===== config.mk =====
export PLATFORM = ihp-sg13g2
export DESIGN_NAME = mdu_issue_flat
export DESIGN_NICKNAME = d
export VERILOG_FILES = /design/src/rtl/mdu_pkg.sv /design/src/rtl/mdu_issue_if.sv /design/src/rtl/mdu_watchdog.sv /design/src/rtl/mdu_issue.sv /design/src/flat_wrapper.sv
export SDC_FILE = /design/constraint.sdc
export NUM_CORES = 1
export LEC_CHECK = 0
export ABC_CLOCK_PERIOD_IN_PS = 1500
export BUFFER_PORTS_ARGS = -buffer_cell sg13g2_buf_1
export CORE_UTILIZATION = 50
export DETAILED_ROUTE_END_ITERATION = 8
export MAX_ROUTING_LAYER = Metal4
export PLACE_DENSITY_LB_ADDON = 0.08
export SYNTH_ARGS = -nofsm -noshare
export SYNTH_HDL_FRONTEND = slang
export SYNTH_HIERARCHICAL = 1
export SYNTH_SLANG_ARGS = --single-unit

===== constraint.sdc =====
create_clock -name clk -period 1.5 [get_ports clk]
set_input_delay 0.225 -clock clk [delete_from_list [all_inputs] [get_ports clk]]
set_output_delay 0.225 -clock clk [all_outputs]
set_load 0.005 [all_outputs]

===== src/rtl/mdu_pkg.sv =====
// Shared M-extension MDU definitions: funct3 op codes, issue-FSM states and the
// locally computed divide-by-zero result.
package mdu_pkg;

   localparam logic [2:0] OP_MUL    = 3'b000;
   localparam logic [2:0] OP_MULH   = 3'b001;
   localparam logic [2:0] OP_MULHSU = 3'b010;
   localparam logic [2:0] OP_MULHU  = 3'b011;
   localparam logic [2:0] OP_DIV    = 3'b100;
   localparam logic [2:0] OP_DIVU   = 3'b101;
   localparam logic [2:0] OP_REM    = 3'b110;
   localparam logic [2:0] OP_REMU   = 3'b111;

   typedef enum logic [2:0] {
      ST_IDLE,
      ST_ISSUE,
      ST_WAIT,
      ST_LOCAL,
      ST_DRAIN
   } issue_state_t;

   // RISC-V divide by zero: quotient is all ones, remainder is the dividend.
   function automatic logic [31:0] div0_result(input logic [2:0] op, input logic [31:0] rs1);
      logic [31:0] res;
      case (op)
         OP_DIV, OP_DIVU: res = '1;
         default:         res = rs1;
      endcase
      return res;
   endfunction

endpackage


===== src/rtl/mdu_issue_if.sv =====
// Request/writeback bundle from execute plus the start/complete handshake to the MDU.
// The master side is the issue block; the slave side is the surrounding pipeline and MDU.
interface mdu_issue_if;

   logic        req_valid_i;
   logic        req_ready_o;
   logic [2:0]  req_op_i;
   logic [31:0] req_rs1_i;
   logic [31:0] req_rs2_i;
   logic [4:0]  req_rd_i;
   logic        flush_i;
   logic        busy_o;
   logic        wb_valid_o;
   logic [4:0]  wb_rd_o;
   logic [31:0] wb_data_o;
   logic        timeout_o;
   logic        mdu_valid_o;
   logic        mdu_ready_i;
   logic [2:0]  mdu_op_o;
   logic [31:0] mdu_rs1_o;
   logic [31:0] mdu_rs2_o;
   logic [31:0] mdu_rd_i;

   modport master (
      input  req_valid_i, req_op_i, req_rs1_i, req_rs2_i, req_rd_i, flush_i,
      input  mdu_ready_i, mdu_rd_i,
      output req_ready_o, busy_o, wb_valid_o, wb_rd_o, wb_data_o, timeout_o,
      output mdu_valid_o, mdu_op_o, mdu_rs1_o, mdu_rs2_o
   );

   modport slave (
      output req_valid_i, req_op_i, req_rs1_i, req_rs2_i, req_rd_i, flush_i,
      output mdu_ready_i, mdu_rd_i,
      input  req_ready_o, busy_o, wb_valid_o, wb_rd_o, wb_data_o, timeout_o,
      input  mdu_valid_o, mdu_op_o, mdu_rs1_o, mdu_rs2_o
   );

endinterface


===== src/rtl/mdu_watchdog.sv =====
// Hang watchdog: counts enabled cycles since the last clear and flags the cycle in
// which the TIMEOUT_CYCLES-th enabled cycle elapses.
module mdu_watchdog #(
   parameter int TIMEOUT_CYCLES = 64
) (
   input  logic clk,
   input  logic rst_n,
   input  logic clr,
   input  logic en,
   output logic expire
);

   localparam int W = $clog2(TIMEOUT_CYCLES + 1);

   logic [W-1:0] count_reg;

   always_ff @(posedge clk or negedge rst_n) begin
      if (!rst_n) begin
         count_reg <= '0;
      end else if (clr) begin
         count_reg <= '0;
      end else if (en) begin
         count_reg <= count_reg + W'(1);
      end
   end

   assign expire = en && (count_reg == W'(TIMEOUT_CYCLES - 1));

endmodule


===== src/rtl/mdu_issue.sv =====
// Core-side issue block for the M-extension MDU: accepts one request, starts the MDU,
// holds operands until completion and emits a one-cycle writeback or watchdog pulse.
module mdu_issue
   import mdu_pkg::*;
#(
   parameter int TIMEOUT_CYCLES = 64,
   parameter bit DIV0_BYPASS    = 1'b1
) (
   input  logic        clk,
   input  logic        rst_n,
   mdu_issue_if.master bus
);

   issue_state_t state;
   logic [2:0]   op_reg;
   logic [31:0]  rs1_reg;
   logic [31:0]  rs2_reg;
   logic [4:0]   rd_reg;
   logic         mdu_valid_reg;
   logic         wb_valid_reg;
   logic [4:0]   wb_rd_reg;
   logic [31:0]  wb_data_reg;
   logic         timeout_reg;
   logic         wd_clr;
   logic         wd_en;
   logic         wd_expire;

   assign wd_clr = (state == ST_ISSUE);
   assign wd_en  = (state == ST_WAIT) || (state == ST_DRAIN);

   mdu_watchdog #(
      .TIMEOUT_CYCLES(TIMEOUT_CYCLES)
   ) u_watchdog (
      .clk    (clk),
      .rst_n  (rst_n),
      .clr    (wd_clr),
      .en     (wd_en),
      .expire (wd_expire)
   );

   always_ff @(posedge clk or negedge rst_n) begin
      if (!rst_n) begin
         state         <= ST_IDLE;
         op_reg        <= '0;
         rs1_reg       <= '0;
         rs2_reg       <= '0;
         rd_reg        <= '0;
         mdu_valid_reg <= 1'b0;
         wb_valid_reg  <= 1'b0;
         wb_rd_reg     <= '0;
         wb_data_reg   <= '0;
         timeout_reg   <= 1'b0;
      end else begin
         mdu_valid_reg <= 1'b0;
         wb_valid_reg  <= 1'b0;
         timeout_reg   <= 1'b0;
         case (state)
            ST_IDLE: begin
               if (bus.req_valid_i && !bus.flush_i) begin
                  op_reg  <= bus.req_op_i;
                  rs1_reg <= bus.req_rs1_i;
                  rs2_reg <= bus.req_rs2_i;
                  rd_reg  <= bus.req_rd_i;
                  if (DIV0_BYPASS && bus.req_op_i[2] && (bus.req_rs2_i == '0)) begin
                     state <= ST_LOCAL;
                  end else begin
                     state         <= ST_ISSUE;
                     mdu_valid_reg <= 1'b1;
                  end
               end
            end
            ST_ISSUE: begin
               // The start strobe has already gone out, so a flush can only drain.
               state <= bus.flush_i ? ST_DRAIN : ST_WAIT;
            end
            ST_WAIT: begin
               if (bus.mdu_ready_i) begin
                  state <= ST_IDLE;
                  if (!bus.flush_i && (rd_reg != '0)) begin
                     wb_valid_reg <= 1'b1;
                     wb_rd_reg    <= rd_reg;
                     wb_data_reg  <= bus.mdu_rd_i;
                  end
               end else if (wd_expire) begin
                  state       <= ST_IDLE;
                  timeout_reg <= 1'b1;
               end else if (bus.flush_i) begin
                  state <= ST_DRAIN;
               end
            end
            ST_LOCAL: begin
               state <= ST_IDLE;
               if (!bus.flush_i && (rd_reg != '0)) begin
                  wb_valid_reg <= 1'b1;
                  wb_rd_reg    <= rd_reg;
                  wb_data_reg  <= div0_result(op_reg, rs1_reg);
               end
            end
            ST_DRAIN: begin
               // Killed op: wait out the MDU so it is free for the next request.
               if (bus.mdu_ready_i) begin
                  state <= ST_IDLE;
               end else if (wd_expire) begin
                  state       <= ST_IDLE;
                  timeout_reg <= 1'b1;
               end
            end
            default: state <= ST_IDLE;
         endcase
      end
   end

   assign bus.req_ready_o = (state == ST_IDLE);
   assign bus.busy_o      = (state != ST_IDLE);
   assign bus.mdu_valid_o = mdu_valid_reg;
   assign bus.mdu_op_o    = op_reg;
   assign bus.mdu_rs1_o   = rs1_reg;
   assign bus.mdu_rs2_o   = rs2_reg;
   assign bus.wb_valid_o  = wb_valid_reg;
   assign bus.wb_rd_o     = wb_rd_reg;
   assign bus.wb_data_o   = wb_data_reg;
   assign bus.timeout_o   = timeout_reg;

endmodule


===== src/flat_wrapper.sv =====
// flat-port wrapper written by rule: the top's interface ports become plain ports
module mdu_issue_flat import mdu_pkg::*;
#(
   parameter int TIMEOUT_CYCLES = 64,
   parameter bit DIV0_BYPASS    = 1'b1
)
  (clk, rst_n, bus_req_valid_i, bus_req_op_i, bus_req_rs1_i, bus_req_rs2_i, bus_req_rd_i, bus_flush_i, bus_mdu_ready_i, bus_mdu_rd_i, bus_req_ready_o, bus_busy_o, bus_wb_valid_o, bus_wb_rd_o, bus_wb_data_o, bus_timeout_o, bus_mdu_valid_o, bus_mdu_op_o, bus_mdu_rs1_o, bus_mdu_rs2_o);
  mdu_issue_if bus_i ();
  input  logic clk;
  input  logic rst_n;
  input wire logic [$bits(bus_i.req_valid_i)-1:0] bus_req_valid_i;
  input wire logic [$bits(bus_i.req_op_i)-1:0] bus_req_op_i;
  input wire logic [$bits(bus_i.req_rs1_i)-1:0] bus_req_rs1_i;
  input wire logic [$bits(bus_i.req_rs2_i)-1:0] bus_req_rs2_i;
  input wire logic [$bits(bus_i.req_rd_i)-1:0] bus_req_rd_i;
  input wire logic [$bits(bus_i.flush_i)-1:0] bus_flush_i;
  input wire logic [$bits(bus_i.mdu_ready_i)-1:0] bus_mdu_ready_i;
  input wire logic [$bits(bus_i.mdu_rd_i)-1:0] bus_mdu_rd_i;
  output wire logic [$bits(bus_i.req_ready_o)-1:0] bus_req_ready_o;
  output wire logic [$bits(bus_i.busy_o)-1:0] bus_busy_o;
  output wire logic [$bits(bus_i.wb_valid_o)-1:0] bus_wb_valid_o;
  output wire logic [$bits(bus_i.wb_rd_o)-1:0] bus_wb_rd_o;
  output wire logic [$bits(bus_i.wb_data_o)-1:0] bus_wb_data_o;
  output wire logic [$bits(bus_i.timeout_o)-1:0] bus_timeout_o;
  output wire logic [$bits(bus_i.mdu_valid_o)-1:0] bus_mdu_valid_o;
  output wire logic [$bits(bus_i.mdu_op_o)-1:0] bus_mdu_op_o;
  output wire logic [$bits(bus_i.mdu_rs1_o)-1:0] bus_mdu_rs1_o;
  output wire logic [$bits(bus_i.mdu_rs2_o)-1:0] bus_mdu_rs2_o;
  assign bus_i.req_valid_i = bus_req_valid_i;
  assign bus_i.req_op_i = bus_req_op_i;
  assign bus_i.req_rs1_i = bus_req_rs1_i;
  assign bus_i.req_rs2_i = bus_req_rs2_i;
  assign bus_i.req_rd_i = bus_req_rd_i;
  assign bus_i.flush_i = bus_flush_i;
  assign bus_i.mdu_ready_i = bus_mdu_ready_i;
  assign bus_i.mdu_rd_i = bus_mdu_rd_i;
  assign bus_req_ready_o = bus_i.req_ready_o;
  assign bus_busy_o = bus_i.busy_o;
  assign bus_wb_valid_o = bus_i.wb_valid_o;
  assign bus_wb_rd_o = bus_i.wb_rd_o;
  assign bus_wb_data_o = bus_i.wb_data_o;
  assign bus_timeout_o = bus_i.timeout_o;
  assign bus_mdu_valid_o = bus_i.mdu_valid_o;
  assign bus_mdu_op_o = bus_i.mdu_op_o;
  assign bus_mdu_rs1_o = bus_i.mdu_rs1_o;
  assign bus_mdu_rs2_o = bus_i.mdu_rs2_o;
  mdu_issue #(.TIMEOUT_CYCLES(TIMEOUT_CYCLES), .DIV0_BYPASS(DIV0_BYPASS)) u_core (.clk(clk), .rst_n(rst_n), .bus(bus_i));
endmodule

# After elaboration in Yosys (flattened, before gate mapping)
# Cells that the tools add are included.
# classes
add_sub_neg,1
multipliers,0
div_mod_pow,0
n_lt_le_gt_ge,0
eq_ne,13
shift,0
n_mux,28
bitwise_logic,0
reduce_logical,18
# op_table
op,n
32-bit two-way mux,4
32-bit case mux with 2 select lines,1
32-bit zero test,1
3-bit two-way mux,7
7-bit two-way mux,2
3-bit case mux with 4 select lines,1
5-bit two-way mux,2
5-bit case mux with 2 select lines,1
3-bit equality test (second input constant),3
1-bit two-way mux,8
7-bit by 1-bit adder with 7-bit output (second input constant),1
7-bit by 6-bit equality test with 1-bit output (second input constant),1
3-bit by 2-bit equality test with 1-bit output (second input constant),2
5-bit nonzero test,1
1-bit logical AND,4
2-bit by 1-bit != test with 1-bit output (second input constant),2
2-bit != test (second input constant),2
4-bit != test (second input constant),1
2-bit AND reduction,2
4-bit AND reduction,1
2-bit nonzero test,2
2-bit OR reduction,2
3-bit by 1-bit equality test with 1-bit output (second input constant),1
3-bit zero test,1
7 further kinds,7
# word_totals
ff_bits,122
latch_bits,0
ram_bits,0
mem_bits_ro,0
wordCells,71
n_memories,0

# Depth between registers and ports, before layout
# logic_depth
ltp_word,6
ltp_mapped,9
depth_no_buf,9

# Cells and area by module
# Netlist, hierarchy kept.
# modules_own_cells
module,n_inst,cells_each,area_per_inst_um2
mdu_issue,1,391,9127.0
mdu_watchdog,1,32,591.5

# Worst setup path before layout
# Ideal clock, no wire load.
# synth_path
kind,register to register
startpoint,reg u_core.state[2]
endpoint,reg u_core.state[1]
setup_ps,119
t_arrival_ps,1228
required_time_ps,1381
setup_slack_ps,153
path_stages_with_launch,10
period_less_slack_ps,1347
cell_sequence,dfrbpq_1 > nand2b_2 > a21oi_1 > nand4_1 > or3_1 > inv_1 > nor2b_1 > a22oi_1 > nor3_1 > a21o_1
# synth_via
elab_chain_len,6
elab_cells_between_ends,13
cone_classes,eq/ne (6); mux (3); reduce/logical (4)
# synth_rtl
item,line,text
from (decl),mdu_issue.sv:14,issue_state_t state;
from (signal assigned),mdu_issue.sv:74,state <= bus.flush_i ? ST_DRAIN : ST_WAIT;
3-bit by 2-bit equality test with 1-bit output / 3-bit equality test (equally long branches),mdu_issue.sv:29,assign wd_en = (state == ST_WAIT) || (state == ST_DRAIN);
1-bit logical OR (*),mdu_issue.sv:29,
via u_core.wd_en,mdu_issue.sv:25,logic wd_en;
1-bit logical AND (*),mdu_watchdog.sv:27,assign expire = en && (count_reg == W'(TIMEOUT_CYCLES - 1));
via u_core.wd_expire,mdu_issue.sv:26,logic wd_expire;
3-bit two-way mux,mdu_issue.sv:84,end else if (wd_expire) begin
3-bit two-way mux,mdu_issue.sv:77,if (bus.mdu_ready_i) begin
3-bit case mux with 4 select lines,mdu_issue.sv:57,case (state)
# The timed path passes the listed nets; every way through them passes the cells marked *.
# A chain may end at the register's enable or synchronous reset.

# Final worst setup path
# layout_path
startpoint,reg u_core.state[0]
endpoint,"reg u_core.wb_data_reg[21], in the netlist u_core/bus.wb_data_o[21]"
# layout_via
elab_chain_len,3
elab_cells_between_ends,8
cone_classes,eq/ne (5); mux (1); reduce/logical (2)
# layout_rtl
item,line,text
3-bit by 2-bit equality test with 1-bit output,mdu_issue.sv:57,
"2-bit != test (no source line), or another cell as far along",--,
4-bit AND reduction (no source line),--,
to (signal assigned),mdu_issue.sv:82,wb_data_reg <= bus.mdu_rd_i;
to (signal assigned),mdu_issue.sv:96,"wb_data_reg <= div0_result(op_reg, rs1_reg);"
to (decl),mdu_issue.sv:22,logic [31:0] wb_data_reg;
# Several ways; a longest one is shown, not always the timed one.

==> flow_metrics.py <==
metrics = {
    "final_layout": {
        "layout.nets": 840,
        "syn2layout_area_growth_pct": 33.5,
        "drive_gt1_share_pct": 9.66,
        "finish.utilization_pct": 68.7,
        "num_antenna_cells": 0,
    },
    "pwr": {
        "p_switching_w": 0.00233,
        "vdd_drop_max_v": 0.0108,
        "comb_power_share_pct": 13.0,
        "power.leakage_nw": 469,
        "power_frac_seq_pct": 50.9,
        "swShare_pct": 19.0,
        "p_per_area_mw_per_mm2": 941,
        "clkPwrFrac_pct": 36.0,
        "p_int_w": 0.00988,
    },
    "drt": {
        "first_iter_violations": 146,
        "dr.pass1.iters": 5,
        "wl_um": 21700,
        "wl_per_cell_um": 29.5,
        "via_per_inst": 5.61,
        "drc_errors": 0,
        "ant_nets": 0,
        "vias": 4120,
    },
    "sta": {
        "post-route-min-period_ps": 1310,
        "grt_setup_unrepaired": "no",
        "slew_viol_final": 0,
        "fin_worst_skew_ps": 6.62,
        "worstMarginPinSlew_ps": 239,
        "drv_fanout": 1,
        "fin_crit_sh_pct": 87.5,
        "setup_viol": 0,
        "hold_viol": 0,
        "clock.fmax_ghz": 0.762,
        "slew_headroom_pct": 90.5,
        "fin_setup_tns_ps": 0,
    },
    "setup_path": {
        "cp_max_fo": 8,
        "crit_type": "flop to flop",
        "start_kind": "flop",
        "worstPathArrival_ps": 1550,
        "crit_required_ps": 1740,
        "crit_path_end_kind": "flop",
    },
    "placement": {
        "place_hpwl_um": 17300,
        "place.gp.congestion": 0.740,
        "port_buffers": 217,
    },
    "cts": {
        "cts_setup_buffers": 0,
        "clock_tree.buffer_depth": 3,
        "clk_latency_ps": 360,
        "clk_pin_slew_ps": 20,
        "cts_sinks": 122,
        "hold_buffers": 0,
        "cts_resized": 0,
        "ctsRootBufferMaster": "buf_8",
        "htreeDepth": 5,
        "cts_tree": "done",
        "numCtsBuffers": 49,
    },
    "yosys": {
        "yosysSeqAreaShare_pct": 61.5,
        "ys_types": 30,
        "synth_top_cell_by_area": "dfrbpq_1",
        "synthCells": 423,
        "yosys-top-cells-area": "dfrbpq_1 61%, mux2_1 19%, inv_1 4.3%",
        "synth-seq-cells": 122,
        "synth_top_area_share_pct": 61.5,
        "ys.flop_type": "dfrbpq_1",
        "syn_area_sq_mm": 0.00972,
        "syn_area_per_cell_sq_um": 23.0,
        "synth_fp_nets": 532,
        "ys_warn_count": 5,
    },
    "floorplan": {
        "core_area_sq_mm": 0.0189,
        "taps": 0,
        "start_util_pct": 51.5,
        "die-area_sq_mm": 0.0304,
        "rows": 36,
        "fp.dieH_um": 174,
        "pin_count": 218,
        "die_x_um": 174,
    },
    "global_route": {
        "grt_pass1_vias": 4495,
        "grt.total_usage_pct": 13.6,
        "grt_pass1_wl_um": 33100,
        "antenna_found_initial": 0,
        "grt_max_degree": 17,
        "grt_overflow": 0,
    },
    "outcome": {
        "status": "finished, violations left",
        "violations": "max-fanout violations",
    },
    "flow_run": {
        "cap_violations": 0,
    },
    "worst_hold_path": {
        "min_path_type": "input pin to flop",
    },
}
## Yosys cell counts (3+ instances only)
cell type,number
dfrbpq_1,122
mux2_1,101
inv_1,77
a22oi_1,34
nor2_1,8
nor4_1,8
o21ai_1,8
buf_8,7
nand2_1,7
buf_1,5
buf_2,5
a21oi_1,4
mux2_2,4
buf_16,3
nand3_1,3
nand4_1,3
nor3_1,3
or3_1,3
## power groups by stage
stage	registers (W)	logic (W)	clock network [W]
2_1_floorplan	0.00616	0.000777	0
3_3_place_gp	0.00623	0.00161	0
3_5_place_dp	0.00625	0.00163	0
4_1_cts	0.00623	0.00163	0.00443
5_1_grt	0.00632	0.00177	0.00460
6_report	0.00622	0.00159	0.00440
## cell type report
class / instances / area, sq um
fillers: 877 / 5910
clock buffers: 49 / 1500
multi-input cells: 204 / 2940
inverters: 77 / 419
repair buffers: 277 / 2100
flip-flops and latches: 122 / 5980
clock inverters: 6 / 32.7
## cells by family after synthesis
group	share of synthesized area, %
AO/OA/AOI/OAI	5.20
XOR/XNOR	0.597
buffers and inverters	8.25
flip-flops	61.5
multiplexers	19.7
AND/OR/NAND/NOR	4.78
## path summary, 6_finish.rpt
| path | from | end | slack, ps | cells after the start |
|---|---|---|---|---|
| worst min register to register | u_core/rd_reg[0] | u_core/bus.wb_rd_o[0] | 300 | 2 |
| worst min-delay path | bus_req_rs1_i[8] | u_core/bus.mdu_rs1_o[8] | 50 | 2 |
| min in group asynchronous | rst_n | u_core/bus.mdu_rs1_o[29] | 330 | 2 |
| worst max-delay path | u_core/state[0] | u_core/bus.wb_data_o[21] | 190 | 6 |
| worst max register to register | u_core/state[0] | u_core/bus.wb_data_o[21] | 190 | 6 |
| max in group asynchronous | rst_n | u_core/bus.mdu_rs2_o[24] | 840 | 3 |
## metal layers
metal	track usage, %	routed length, um
Metal2	25.0	11600
Metal3	15.4	9840
Metal4	0	177
Metal5	-	0
## layout by cell type, fill, tap and decap left out, drive strengths merged
master  Yosys  routed
buf        20     326
dfrbpq    122     122
mux2      105     105
inv        77      83
a22oi      34      34
nor2        8       8
nor4        8       8
o21ai       8       8
nand2       7       7
a21oi       5       5
nor3        5       5
nand3       3       3
nand4       3       3
or3         3       3
nand2b      3       3
nor2b       2       2
nand3b      2       2
xnor2       2       2
xor2        2       2
and2        2       2
a21o        1       1
and4        1       1
## worst max-delay path, stage by stage (launching register included)
cell and delay (ps):
dfrbpq_1 260, nor2_1 110, nor3_2 160, and2_2 220, buf_8 120, buf_2 140, mux2_1 180
## per-stage QoR
step	worst slack (ps)	hold WS [ps]	total power (W)	instance area [sq um]	instances
6_report	187	48.9	0.0122	13000	735
5_1_grt	66.9	24.7	0.0127	13000	735
4_1_cts	183	24.6	0.0123	13000	735
3_5_place_dp	183	296	0.00788	11400	680
3_3_place_gp	224	288	0.00783	11400	680
2_1_floorplan	153	270	0.00693	9720	423
Power figures use the tool's default switching activity.
